[src/rtl/alu_exec_stage.sv]
// alu_exec_stage
//   Execute stage between register-file read and writeback. It accepts RV32I
//   operands and an op selector under a valid/ready handshake. ADD/SUB/SLT/
//   SLTU/XOR/OR/AND finish in one cycle. SLL/SRL/SRA run on an iterative
//   shifter that moves SHIFT_PER_CYCLE bits per cycle. The result stays
//   registered until the writeback side takes it.
//
// Ports
//   clk        in   1   clock, rising edge
//   rst        in   1   asynchronous active-high reset
//   in_valid   in   1   operands/op valid
//   in_ready   out  1   stage can accept this cycle
//   op         in   4   {funct7[5], funct3}
//   in0        in   32  operand A (rs1)
//   in1        in   32  operand B (rs2 or imm); shift amount is in1[4:0]
//   out_valid  out  1   result valid
//   out_ready  in   1   downstream accepts result
//   out        out  32  result
//   illegal    out  1   op code not recognised; qualified by out_valid
//   busy       out  1   high while the iterative shifter is running
//
// Parameter
//   SHIFT_PER_CYCLE  bits shifted per SHIFT cycle; a power of 2 from 1 to 32

module alu_exec_stage #(
  parameter int SHIFT_PER_CYCLE = 1
) (
  input  logic        clk,
  input  logic        rst,
  input  logic        in_valid,
  output logic        in_ready,
  input  logic [3:0]  op,
  input  logic [31:0] in0,
  input  logic [31:0] in1,
  output logic        out_valid,
  input  logic        out_ready,
  output logic [31:0] out,
  output logic        illegal,
  output logic        busy
);

  typedef enum logic {IDLE, SHIFT} state_t;
  typedef enum logic [1:0] {K_SLL, K_SRL, K_SRA} shift_kind_t;

  localparam logic [5:0] STEP = 6'(SHIFT_PER_CYCLE);

  state_t      r_state, w_next_state;
  shift_kind_t r_kind, w_next_kind, w_kind;
  logic [31:0] r_acc, w_next_acc;
  logic [5:0]  r_cnt, w_next_cnt;
  logic [31:0] r_out, w_next_out;
  logic        r_illegal, w_next_illegal;
  logic        r_out_valid, w_next_out_valid;

  logic [31:0] w_alu_res;
  logic        w_alu_ill;
  logic        w_is_shift;
  logic [4:0]  w_shamt;
  logic [5:0]  w_step;
  logic [31:0] w_shifted;
  logic        w_accept;

  assign w_shamt  = in1[4:0];
  assign in_ready = (r_state == IDLE) && (!r_out_valid || out_ready);
  assign w_accept = in_valid && in_ready;

  assign out_valid = r_out_valid;
  assign out       = r_out;
  assign illegal   = r_illegal;
  assign busy      = (r_state == SHIFT);

  // Single-cycle result. For shift ops this is the shamt==0 result (in0).
  // When shamt is nonzero, the value is ignored and the shifter takes over.
  always_comb begin
    w_alu_res  = '0;
    w_alu_ill  = 1'b0;
    w_is_shift = 1'b0;
    w_kind     = K_SLL;
    case (op)
      4'b0000: w_alu_res = in0 + in1;
      4'b1000: w_alu_res = in0 - in1;
      4'b0010: w_alu_res = {31'b0, $signed(in0) < $signed(in1)};
      4'b0011: w_alu_res = {31'b0, in0 < in1};
      4'b0100: w_alu_res = in0 ^ in1;
      4'b0110: w_alu_res = in0 | in1;
      4'b0111: w_alu_res = in0 & in1;
      4'b0001: begin
        w_alu_res  = in0;
        w_is_shift = 1'b1;
        w_kind     = K_SLL;
      end
      4'b0101: begin
        w_alu_res  = in0;
        w_is_shift = 1'b1;
        w_kind     = K_SRL;
      end
      4'b1101: begin
        w_alu_res  = in0;
        w_is_shift = 1'b1;
        w_kind     = K_SRA;
      end
      default: w_alu_ill = 1'b1;
    endcase
  end

  // The final step may be shorter than SHIFT_PER_CYCLE.
  // An arithmetic shift of acc repeats acc[31]. That bit never changes during
  // SRA, so the fill stays the sign bit that acc had on entry.
  always_comb begin
    w_step = (r_cnt < STEP) ? r_cnt : STEP;
    case (r_kind)
      K_SLL:   w_shifted = r_acc << w_step;
      K_SRL:   w_shifted = r_acc >> w_step;
      K_SRA:   w_shifted = $signed(r_acc) >>> w_step;
      default: w_shifted = r_acc;
    endcase
  end

  // Next-state logic. A held result is kept unless it transfers.
  // A new load on the same edge as a transfer keeps out_valid high.
  always_comb begin
    w_next_state     = r_state;
    w_next_kind      = r_kind;
    w_next_acc       = r_acc;
    w_next_cnt       = r_cnt;
    w_next_out       = r_out;
    w_next_illegal   = r_illegal;
    w_next_out_valid = r_out_valid && !out_ready;
    case (r_state)
      IDLE: begin
        if (w_accept) begin
          if (w_is_shift && (w_shamt != 5'd0)) begin
            w_next_state = SHIFT;
            w_next_acc   = in0;
            w_next_cnt   = {1'b0, w_shamt};
            w_next_kind  = w_kind;
          end else begin
            w_next_out       = w_alu_res;
            w_next_illegal   = w_alu_ill;
            w_next_out_valid = 1'b1;
          end
        end
      end
      SHIFT: begin
        w_next_acc = w_shifted;
        w_next_cnt = r_cnt - w_step;
        if (r_cnt == w_step) begin
          w_next_state     = IDLE;
          w_next_out       = w_shifted;
          w_next_illegal   = 1'b0;
          w_next_out_valid = 1'b1;
        end
      end
      default: w_next_state = IDLE;
    endcase
  end

  // Reset discards any in-flight shift and any held result.
  always_ff @(posedge clk or posedge rst) begin
    if (rst) begin
      r_state     <= IDLE;
      r_kind      <= K_SLL;
      r_acc       <= '0;
      r_cnt       <= '0;
      r_out       <= '0;
      r_illegal   <= 1'b0;
      r_out_valid <= 1'b0;
    end else begin
      r_state     <= w_next_state;
      r_kind      <= w_next_kind;
      r_acc       <= w_next_acc;
      r_cnt       <= w_next_cnt;
      r_out       <= w_next_out;
      r_illegal   <= w_next_illegal;
      r_out_valid <= w_next_out_valid;
    end
  end

endmodule
[config.mk]
export PLATFORM = ihp-sg13g2
export DESIGN_NAME = alu_exec_stage
export DESIGN_NICKNAME = d
export VERILOG_FILES = /design/src/rtl/alu_exec_stage.sv
export SDC_FILE = /design/constraint.sdc
export NUM_CORES = 1
export LEC_CHECK = 0
export BUFFER_PORTS_ARGS = -buffer_cell sg13g2_buf_2
export CORE_MARGIN = 20
export CORE_UTILIZATION = 40
export DETAILED_ROUTE_END_ITERATION = 6
export GPL_ROUTABILITY_DRIVEN = 0
export PLACE_DENSITY_LB_ADDON = 0.3
export SLEW_MARGIN = 10
export SYNTH_ARGS = -nofsm -noshare
export SYNTH_HDL_FRONTEND = slang
export SYNTH_SLANG_ARGS = --single-unit
[constraint.sdc]
create_clock -name clk -period 4.1 [get_ports clk]
set_clock_uncertainty 0.15 [all_clocks]
set_input_delay 0.41 -clock clk [delete_from_list [all_inputs] [get_ports clk]]
set_output_delay 0.41 -clock clk [all_outputs]
set_load 0.1 [all_outputs]
==> metrics.yaml, run 1 <==
clk_pin_slew_ns: 0.03
initial_utilization_pct: 41.16
drv_fanout: 1
die_w_um: 249.7
layout_commonest_cell: "o21ai_1"
ys_seq_elements: 75
placed_cells: 1666
coreArea_um2: 42720
r2r-start: "r_cnt[4]$_DFFE_PP0P_"
crit_arrival_ns: 2.72
r2r_setup_slack_ns: 1.68
synth_area_um2: 17580
fmax_ghz: 0.3686
syn_inst: 1556
layout_setup_ws_ns: 1.387
cp_max_fo: 8
preCtsSetupSlack_ns: 1.135
post_drt_wl_per_cell_um: 30.34
cts-resized-gates: 0
critPathKind: "in -> reg"
overflow: 0
clk_path_buf_depth: 2
required_ns: 4.11
rows: 54
clk_root_buffer_cell: "buf_8"
cts-htree-levels: 4
synth.avg_cell_area_um2: 11.30
critPathLaunchType: "input pin"
whs_ns: 0.1314
avgViaCountPerCell: 7.073
synth.distinct_cells: 35
firstDrtPassIters: 5
placed_area_um2: 18460
cap_viol_max_count: 0
setup_viol_count_final: 0
power_density_nw_per_um2: 267.7
max_slew_margin_pct: 76.71
stdcell_count: 1688
leakage_nw: 1542
min_period_over_period_pct: 66.17
grt_max_degree: 17
setup_tns_ns: 0
regToRegEndpoint: "out[31]$_DFFE_PP0P_"
cts_buffers: 17
synth_nets: 1628
numClockSinks: 75
dieArea_um2: 62330
track_usage_pct: 10.73
ys_seq_area_share_pct: 20.90
synth_top_flop_cell: "dfrbpq_1"
peakVddDrop_mv: 7.673
grt_pass1_wl_um: 77700
cts_tree: "done"
end_kind: "flop"
ios: 108
finalHoldViolCount: 0
reg2reg_depth: 13
vias: 11940
hold_depth: 2
syn_to_final_growth_pct: 9.391
fin_total_pwr_mw: 5.148
nWellTaps: 0
drv_slew: 0
diodes: 0
layout-drive-gt1-share_pct: 7.879
min_from: "out[9]$_DFFE_PP0P_"
io_buffers: 107
rsz0062_at_grt: "false"
fin_nets: 1757
ys_warn_count: 1
min_path_type: "reg -> reg"
hpwlAfterDp_um: 42150
hold_end: "out[9]$_DFFE_PP0P_"
min_period_ns: 2.713
drt-initial-drc-count: 973
cts_setup_buffers: 0
tightest_slew_ns: 0.5840
antenna_left: 0
antenna_found_initial: 0
fin_area_um2: 19230
final_cell_mix: "o21ai_1, nand2_1, buf_1"
violations: "max-fanout violations"
clk_latency_ns: 0.30
outcome: "finished, violations left"
drt-total-wl_um: 51220
utilization_pct: 45.02
drc: 0
dieHeight_um: 249.7
grt_pass1_vias: 11220
cts_hold_buf: 0
## worst max-delay path, stage by stage
cell,delay (ns)
buf_2,0.12
xor2_1,0.21
nand4_1,0.23
nor4_2,0.25
nand4_1,0.29
nand3_1,0.20
and2_1,0.18
a21o_1,0.15
a21oi_1,0.08
nor2_2,0.11
mux2_1,0.20
a221oi_1,0.20
a221oi_1,0.07
## power breakdown
part / switching, mW / internal [mW] / total [mW]
registers: 0.208 / 1.50 / 1.70
clock network: 0.263 / 0.587 / 0.851
logic: 1.76 / 0.836 / 2.59
total: 2.23 / 2.92 / 5.15
## synthesized netlist by cell type (9+ instances only)
| cell | count | area share [%] |
|---|---|---|
| or3_1 | 9 | 0.65 |
| nand2_1 | 160 | 6.6 |
| buf_2 | 14 | 0.72 |
| a22oi_1 | 41 | 2.5 |
| and3_1 | 10 | 0.72 |
| and2_1 | 31 | 1.6 |
| inv_1 | 78 | 2.4 |
| nor2_1 | 129 | 5.3 |
| o21ai_1 | 252 | 13 |
| nor2b_1 | 23 | 1.2 |
| nand2b_1 | 83 | 4.3 |
| a21o_1 | 59 | 4.3 |
| or2_1 | 37 | 1.9 |
| xnor2_1 | 22 | 1.8 |
| buf_1 | 133 | 5.5 |
| nor3_1 | 44 | 2.3 |
| nand4_1 | 9 | 0.56 |
| a221oi_1 | 73 | 6.0 |
| mux2_1 | 34 | 3.5 |
| a21oi_1 | 131 | 6.8 |
| nand3_1 | 50 | 2.6 |
| xor2_1 | 18 | 1.5 |
| dfrbpq_1 | 75 | 21 |
## layout make-up
| class | instances | area [µm²] |
|---|---|---|
| clock buffers | 17 | 749.3 |
| flip-flops and latches | 75 | 3674 |
| multi-input cells | 1247 | 12230 |
| inverters | 78 | 424.6 |
| clock inverters | 5 | 27.22 |
| repair buffers | 266 | 2125 |
| fillers | 2755 | 23490 |
## logic make-up (layout without fill, tap and decap cells)
logic type / count (synthesis) / after routing / synth area share [%]
AO/OA/AOI/OAI: 558 / 558 / 32.75
XOR/XNOR: 40 / 40 / 3.303
buffers and inverters: 234 / 366 / 9.526
flip-flops: 75 / 75 / 20.90
multiplexers: 34 / 34 / 3.509
AND/OR/NAND/NOR: 615 / 615 / 30.01
## layer usage
layer	vias to the layer above	part of all wire, %	global-route usage [%]	wire (µm)
Metal2	5600	46	25.34	23580
Metal3	550	47	18.07	24200
Metal1	5777	-	-	-
Metal5	-	0.32	0.03901	163
Metal4	12	6.4	0.2182	3273
## registers in the layout, indices dropped and copies added (netlist names)
signal	count
busy	1
illegal	1
out	32
out_valid	1
r_acc	32
r_cnt	6
r_kind	2
## worst max path at each step
stage	start	slack, ns	depth (start not counted)	end
after floorplan	busy$_DFF_PP0_	1.58	11	out[28]$_DFFE_PP0P_
after global placement	in0[16]	1.14	13	out[24]$_DFFE_PP0P_
after detailed placement	in0[16]	1.14	13	out[24]$_DFFE_PP0P_
after CTS	in0[16]	1.45	13	out[24]$_DFFE_PP0P_
after global routing	in0[16]	1.21	13	out[24]$_DFFE_PP0P_
final	in0[16]	1.39	13	out[24]$_DFFE_PP0P_
Note: power is estimated with default switching activity, not from simulation.
==> inputs of run 2 (changes only) <==
--- a/config.mk
+++ b/config.mk
@@ -5,6 +5,7 @@
 export SDC_FILE = /design/constraint.sdc
 export NUM_CORES = 1
 export LEC_CHECK = 0
+export ABC_AREA = 1
 export BUFFER_PORTS_ARGS = -buffer_cell sg13g2_buf_2
 export CORE_MARGIN = 20
 export CORE_UTILIZATION = 40
==> constraint.sdc (replaced) <==
create_clock -name clk -period 2.6 [get_ports clk]
set_clock_uncertainty 0.15 [all_clocks]
set_input_delay 0.26 -clock clk [delete_from_list [all_inputs] [get_ports clk]]
set_output_delay 0.26 -clock clk [all_outputs]
set_load 0.1 [all_outputs]
==> metrics.yaml, run 2 <==
outcome: "finished, violations left"
violations: "max-fanout violations"
synth_area_um2: 14400
leakage_nw: 1197
p_int_mw: 3.915
coreArea_um2: 35030
min_period_ns: 2.399
switchingPower_mw: 2.689
grt_pass1_wl_um: 62720
clk_pin_slew_ns: 0.03
fin_total_pwr_mw: 6.606
critPathKind: "in -> reg"
path_buf_inv: 2
numClockSinks: 75
drt-total-wl_um: 40570
drv_slew: 0
setup_tns_ns: 0
diodes: 0
layout_commonest_cell: "nand2_1"
critPathLaunchType: "input pin"
rows: 49
whs_ns: 0.03407
ios: 108
cts_buffers: 17
syn_inst: 1355
fillers: 2283
crit_path_max_incr_delay_ns: 0.11
yosysMostFrequentCell: "nand2_1"
setup_viol_count_final: 0
synth.distinct_cells: 27
synth.avg_cell_area_um2: 10.63
crit_arrival_ns: 2.44
fin_nets: 1652
critPathTopFamily: "simple AND/OR/NAND/NOR gates"
crit_path_frequent_cell: "nand2_2"
min_period_over_period_pct: 92.27
yosysTopAreaCell: "dfrbpq_1"
cts_tree: "done"
rsz0062_at_grt: "false"
required_ns: 2.64
antenna_found_initial: 0
dieHeight_um: 229.8
ys_warn_count: 1
track_usage_pct: 10.23
hpwlAfterDp_um: 33030
cts-htree-levels: 4
antenna_left: 0
initial_utilization_pct: 41.12
ys_seq_area_share_pct: 25.52
clk_root_buffer_cell: "buf_8"
grt_pass1_vias: 9742
clk_path_buf_depth: 2
nWellTaps: 0
seq_power_share_pct: 36.6
firstDrtPassIters: 5
avgViaCountPerCell: 6.196
power_frac_clock_pct: 20.3
peakVddDrop_mv: 9.517
finalHoldViolCount: 0
crit_slowest_cell: "nand3_1"
ys_seq_elements: 75
layout_setup_ws_ns: 0.2011
cap_viol_max_count: 0
synth_nets: 1427
syn_to_final_growth_pct: 16.84
drc: 0
cp_max_fo: 5
drt-initial-drc-count: 559
final_cell_mix: "nand2_1, buf_1, nor2_1"
synth_top_cells_by_area: "dfrbpq_1, nand2_1, nor2_1, a21oi_1, nand3_1"
drv_fanout: 1
swShare_pct: 40.71
overflow: 0
vias: 9808
synth_top_cell_area_share_pct: 25.52
synth_top_flop_cell: "dfrbpq_1"
grt_max_degree: 17
layout-drive-gt1-share_pct: 12.51
min_path_type: "in -> reg"
dieArea_um2: 52790
clk_latency_ns: 0.31
end_kind: "flop"
preCtsSetupSlack_ns: -0.06403
max_slew_margin_pct: 86.77
die_w_um: 229.8
fmax_ghz: 0.4169
power_density_nw_per_um2: 392.5
synthTopCellsByCount: "nand2_1, nor2_1, inv_1, a21oi_1, nand3_1"
tightest_slew_ns: 0.3317
pwr-share-comb_pct: 43.1
post_drt_wl_per_cell_um: 25.63
io_buffers: 107
run 2: changes by cell type in the layout (fill, tap and decap cells not counted), moves of 58 or more:
| cell | change |
|---|---|
| nand2b_1 | -58 |
| o21ai_1 | -146 |
| nand2_1 | +127 |
| inv_1 | +73 |
| nand3_1 | +59 |
| a221oi_1 | -62 |
run 2: worst paths after layout:
path / from / end / slack (ns) / cells past startpoint
worst max-delay path: in0[4] / out[31]$_DFFE_PP0P_ / 0.20 / 35
worst min-delay path: in0[5] / r_acc[5]$_DFFE_PP0P_ / 0.03 / 3
worst max register to register: r_cnt[4]$_DFFE_PP0P_ / out[27]$_DFFE_PP0P_ / 0.59 / 12
worst min register to register: r_cnt[5]$_DFFE_PP0P_ / r_cnt[5]$_DFFE_PP0P_ / 0.13 / 1
max in group asynchronous: rst / r_acc[23]$_DFFE_PP0P_ / 1.51 / 4
min in group asynchronous: rst / r_cnt[2]$_DFFE_PP0P_ / 0.20 / 2
run 2: layer usage:
metal   vias up  routed length, µm  GRT usage (%)
Metal1     5005                  -              -
Metal2     4429              19340          23.98
Metal3      367              18880          17.14
Metal4        7               2319         0.5103
Metal5        -                 30              0
run 2: stage by stage:
stage | std cells | instance area, µm² | util (%)
after floorplan | 1355 | 14400 | -
after global placement | 1559 | 16020 | 45.72
after detailed placement | 1559 | 16020 | 45.72
after CTS | 1582 | 16810 | 47.99
after global routing | 1583 | 16830 | 48.04
final | 1583 | 16830 | 48.04
run 2: area by class of cell:
type | count | area [µm²] | area share [%]
repair buffers | 279 | 2279 | 13.54
clock inverters | 5 | 27.22 | 0.1617
multi-input cells | 1054 | 9263 | 55.04
inverters | 153 | 836.4 | 4.970
clock buffers | 17 | 749.3 | 4.453
flip-flops and latches | 75 | 3674 | 21.83
run 2: timing repair:
| action | CTS | global route |
|---|---|---|
| setup endpoints to repair | 0 | 3 |
| gates resized for setup | 0 | 3 |
| hold buffers | 1 | 0 |
| hold endpoints to repair | 1 | 0 |
| setup buffers | 0 | 1 |
run 2: logic make-up (layout without fill, tap and decap cells):
kind of cell	after synthesis	count (layout)	share of synthesized area (%)
AO/OA/AOI/OAI	364	364	25.39
flip-flops	75	75	25.52
AND/OR/NAND/NOR	686	686	38.42
buffers and inverters	226	454	10.27
XOR/XNOR	4	4	0.4032
run 2: power by group through the flow:
stage          clock network [mW]  logic, mW  registers (mW)
2_1_floorplan                   0       1.30            3.16
3_3_place_gp                    0       2.79            2.43
3_5_place_dp                    0       2.82            2.43
4_1_cts                      1.36       2.83            2.42
5_1_grt                      1.42       3.07            2.46
6_report                     1.34       2.85            2.42
run 2: worst min-delay path: cells and delay by family:
| family | cells | cell delay (ns) |
|---|---|---|
| buffers and inverters | 1 | 0.07 |
| and+or+nand+nor | 1 | 0.03 |
| AOI/OAI and AO/OA | 1 | 0.06 |
==> inputs of run 3 (changes only) <==
--- a/config.mk
+++ b/config.mk
@@ -5,10 +5,10 @@
 export SDC_FILE = /design/constraint.sdc
 export NUM_CORES = 1
 export LEC_CHECK = 0
-export ABC_AREA = 1
 export BUFFER_PORTS_ARGS = -buffer_cell sg13g2_buf_2
 export CORE_MARGIN = 20
 export CORE_UTILIZATION = 40
+export CTS_CLUSTER_SIZE = 7
 export DETAILED_ROUTE_END_ITERATION = 6
 export GPL_ROUTABILITY_DRIVEN = 0
 export PLACE_DENSITY_LB_ADDON = 0.3
==> metrics.yaml, run 3 (synthesis results as in run 1) <==
outcome: "finished, violations left"
violations: "max-fanout violations"
switchingPower_mw: 3.509
required_ns: 2.61
rows: 54
fillers: 2762
r2r-start: "r_cnt[4]$_DFFE_PP0P_"
clk_latency_ns: 0.30
diodes: 0
layout-drive-gt1-share_pct: 8.512
leakage_nw: 1521
vias: 11960
hold_end: "out_valid$_DFF_PP0_"
finalHoldViolCount: 0
cts_tree: "done"
cts_setup_buffers: 0
crit_arrival_ns: 2.29
avgViaCountPerCell: 6.927
hpwlAfterDp_um: 42120
drv_fanout: 1
firstDrtPassIters: 4
p_int_mw: 4.634
clk_pin_slew_ns: 0.03
setup_viol_count_final: 0
cts-resized-gates: 0
initial_utilization_pct: 41.16
post_drt_wl_per_cell_um: 29.72
final_cell_mix: "o21ai_1, buf_1, nand2_1"
track_usage_pct: 10.73
cts-htree-levels: 4
pwr-share-comb_pct: 50.7
hold_depth: 3
fin_nets: 1796
power_frac_clock_pct: 16.3
min_period_over_period_pct: 87.75
min_period_ns: 2.281
r2r_setup_slack_ns: 0.49
seq_power_share_pct: 32.9
ios: 108
cts_hold_buf: 0
critPathLaunchType: "input pin"
grt_max_degree: 17
cts_buffers: 17
drc: 0
critPathKind: "in -> reg"
dieHeight_um: 249.7
whs_ns: 0.03705
setup_tns_ns: 0
layout_commonest_cell: "o21ai_1"
clk_path_buf_depth: 2
antenna_left: 0
peakVddDrop_mv: 18.32
placed_area_um2: 18770
fin_area_um2: 19550
coreArea_um2: 42720
syn_to_final_growth_pct: 11.18
swShare_pct: 43.08
nWellTaps: 0
numClockSinks: 75
max_slew_margin_pct: 78.24
end_kind: "flop"
drt-initial-drc-count: 865
drt-total-wl_um: 51320
reg2reg_depth: 11
antenna_found_initial: 0
tightest_slew_ns: 0.5457
drv_slew: 0
min_path_type: "in -> reg"
min_from: "out_ready"
grt_pass1_vias: 11440
cp_max_fo: 8
regToRegEndpoint: "out[19]$_DFFE_PP0P_"
cap_viol_max_count: 0
grt_pass1_wl_um: 78020
die_w_um: 249.7
clk_root_buffer_cell: "buf_8"
io_buffers: 107
rsz0062_at_grt: "false"
power_density_nw_per_um2: 416.7
fmax_ghz: 0.4383
dieArea_um2: 62330
overflow: 0
## run 3: per-stage QoR
step	instances	util, %	setup slack, ns	power [mW]
2_1_floorplan	1556	-	0.07995	5.676
3_3_place_gp	1705	43.94	0.1002	6.701
3_5_place_dp	1705	43.94	0.05351	6.752
4_1_cts	1727	45.76	0.3592	8.105
5_1_grt	1727	45.76	0.09369	8.588
6_report	1727	45.76	0.3186	8.144
## run 3: layout make-up
class	count	area (µm²)	share of cell area (%)
inverters	78	424.6	2.172
clock buffers	17	749.3	3.834
flip-flops and latches	75	3674	18.80
repair buffers	305	2439	12.48
multi-input cells	1247	12230	62.58
clock inverters	5	27.22	0.1392
## run 3: worst max-delay path, stage by stage
cell and delay [ns]:
buf_2 0.11, xor2_1 0.22, nand4_1 0.21, nor4_2 0.20, nand4_1 0.19, nand3_1 0.15, and2_1 0.13, a21o_1 0.13
a21oi_1 0.08, nor2_2 0.13, mux2_1 0.20, a221oi_1 0.21, a221oi_1 0.08
## run 3: power by group through the flow
stage	Combinational (mW)	Clock [mW]	Sequential, mW
after detailed placement	4.06	0	2.69
after global placement	4.02	0	2.68
after CTS	4.08	1.34	2.68
after global routing	4.46	1.39	2.73
after floorplan	2.28	0	3.40
final	4.13	1.33	2.68
## run 3: worst max path at each step
stage | start | to | slack (ns) | depth (start not counted)
global route | in0[16] | out[31]$_DFFE_PP0P_ | 0.09 | 14
global placement | in0[16] | out[24]$_DFFE_PP0P_ | 0.10 | 13
CTS | in0[16] | out[31]$_DFFE_PP0P_ | 0.36 | 14
detailed placement | in0[16] | out[24]$_DFFE_PP0P_ | 0.05 | 13
finish | in0[16] | out[24]$_DFFE_PP0P_ | 0.32 | 13
floorplan | busy$_DFF_PP0_ | out[28]$_DFFE_PP0P_ | 0.08 | 11
## run 3: routing by layer
metal   global-route usage, %  wire length, µm  share of wire (%)
Metal2                  25.76            23870                 47
Metal3                  17.81            23780                 46
Metal4                 0.2111             3540                6.9
Metal5                      0              131               0.26
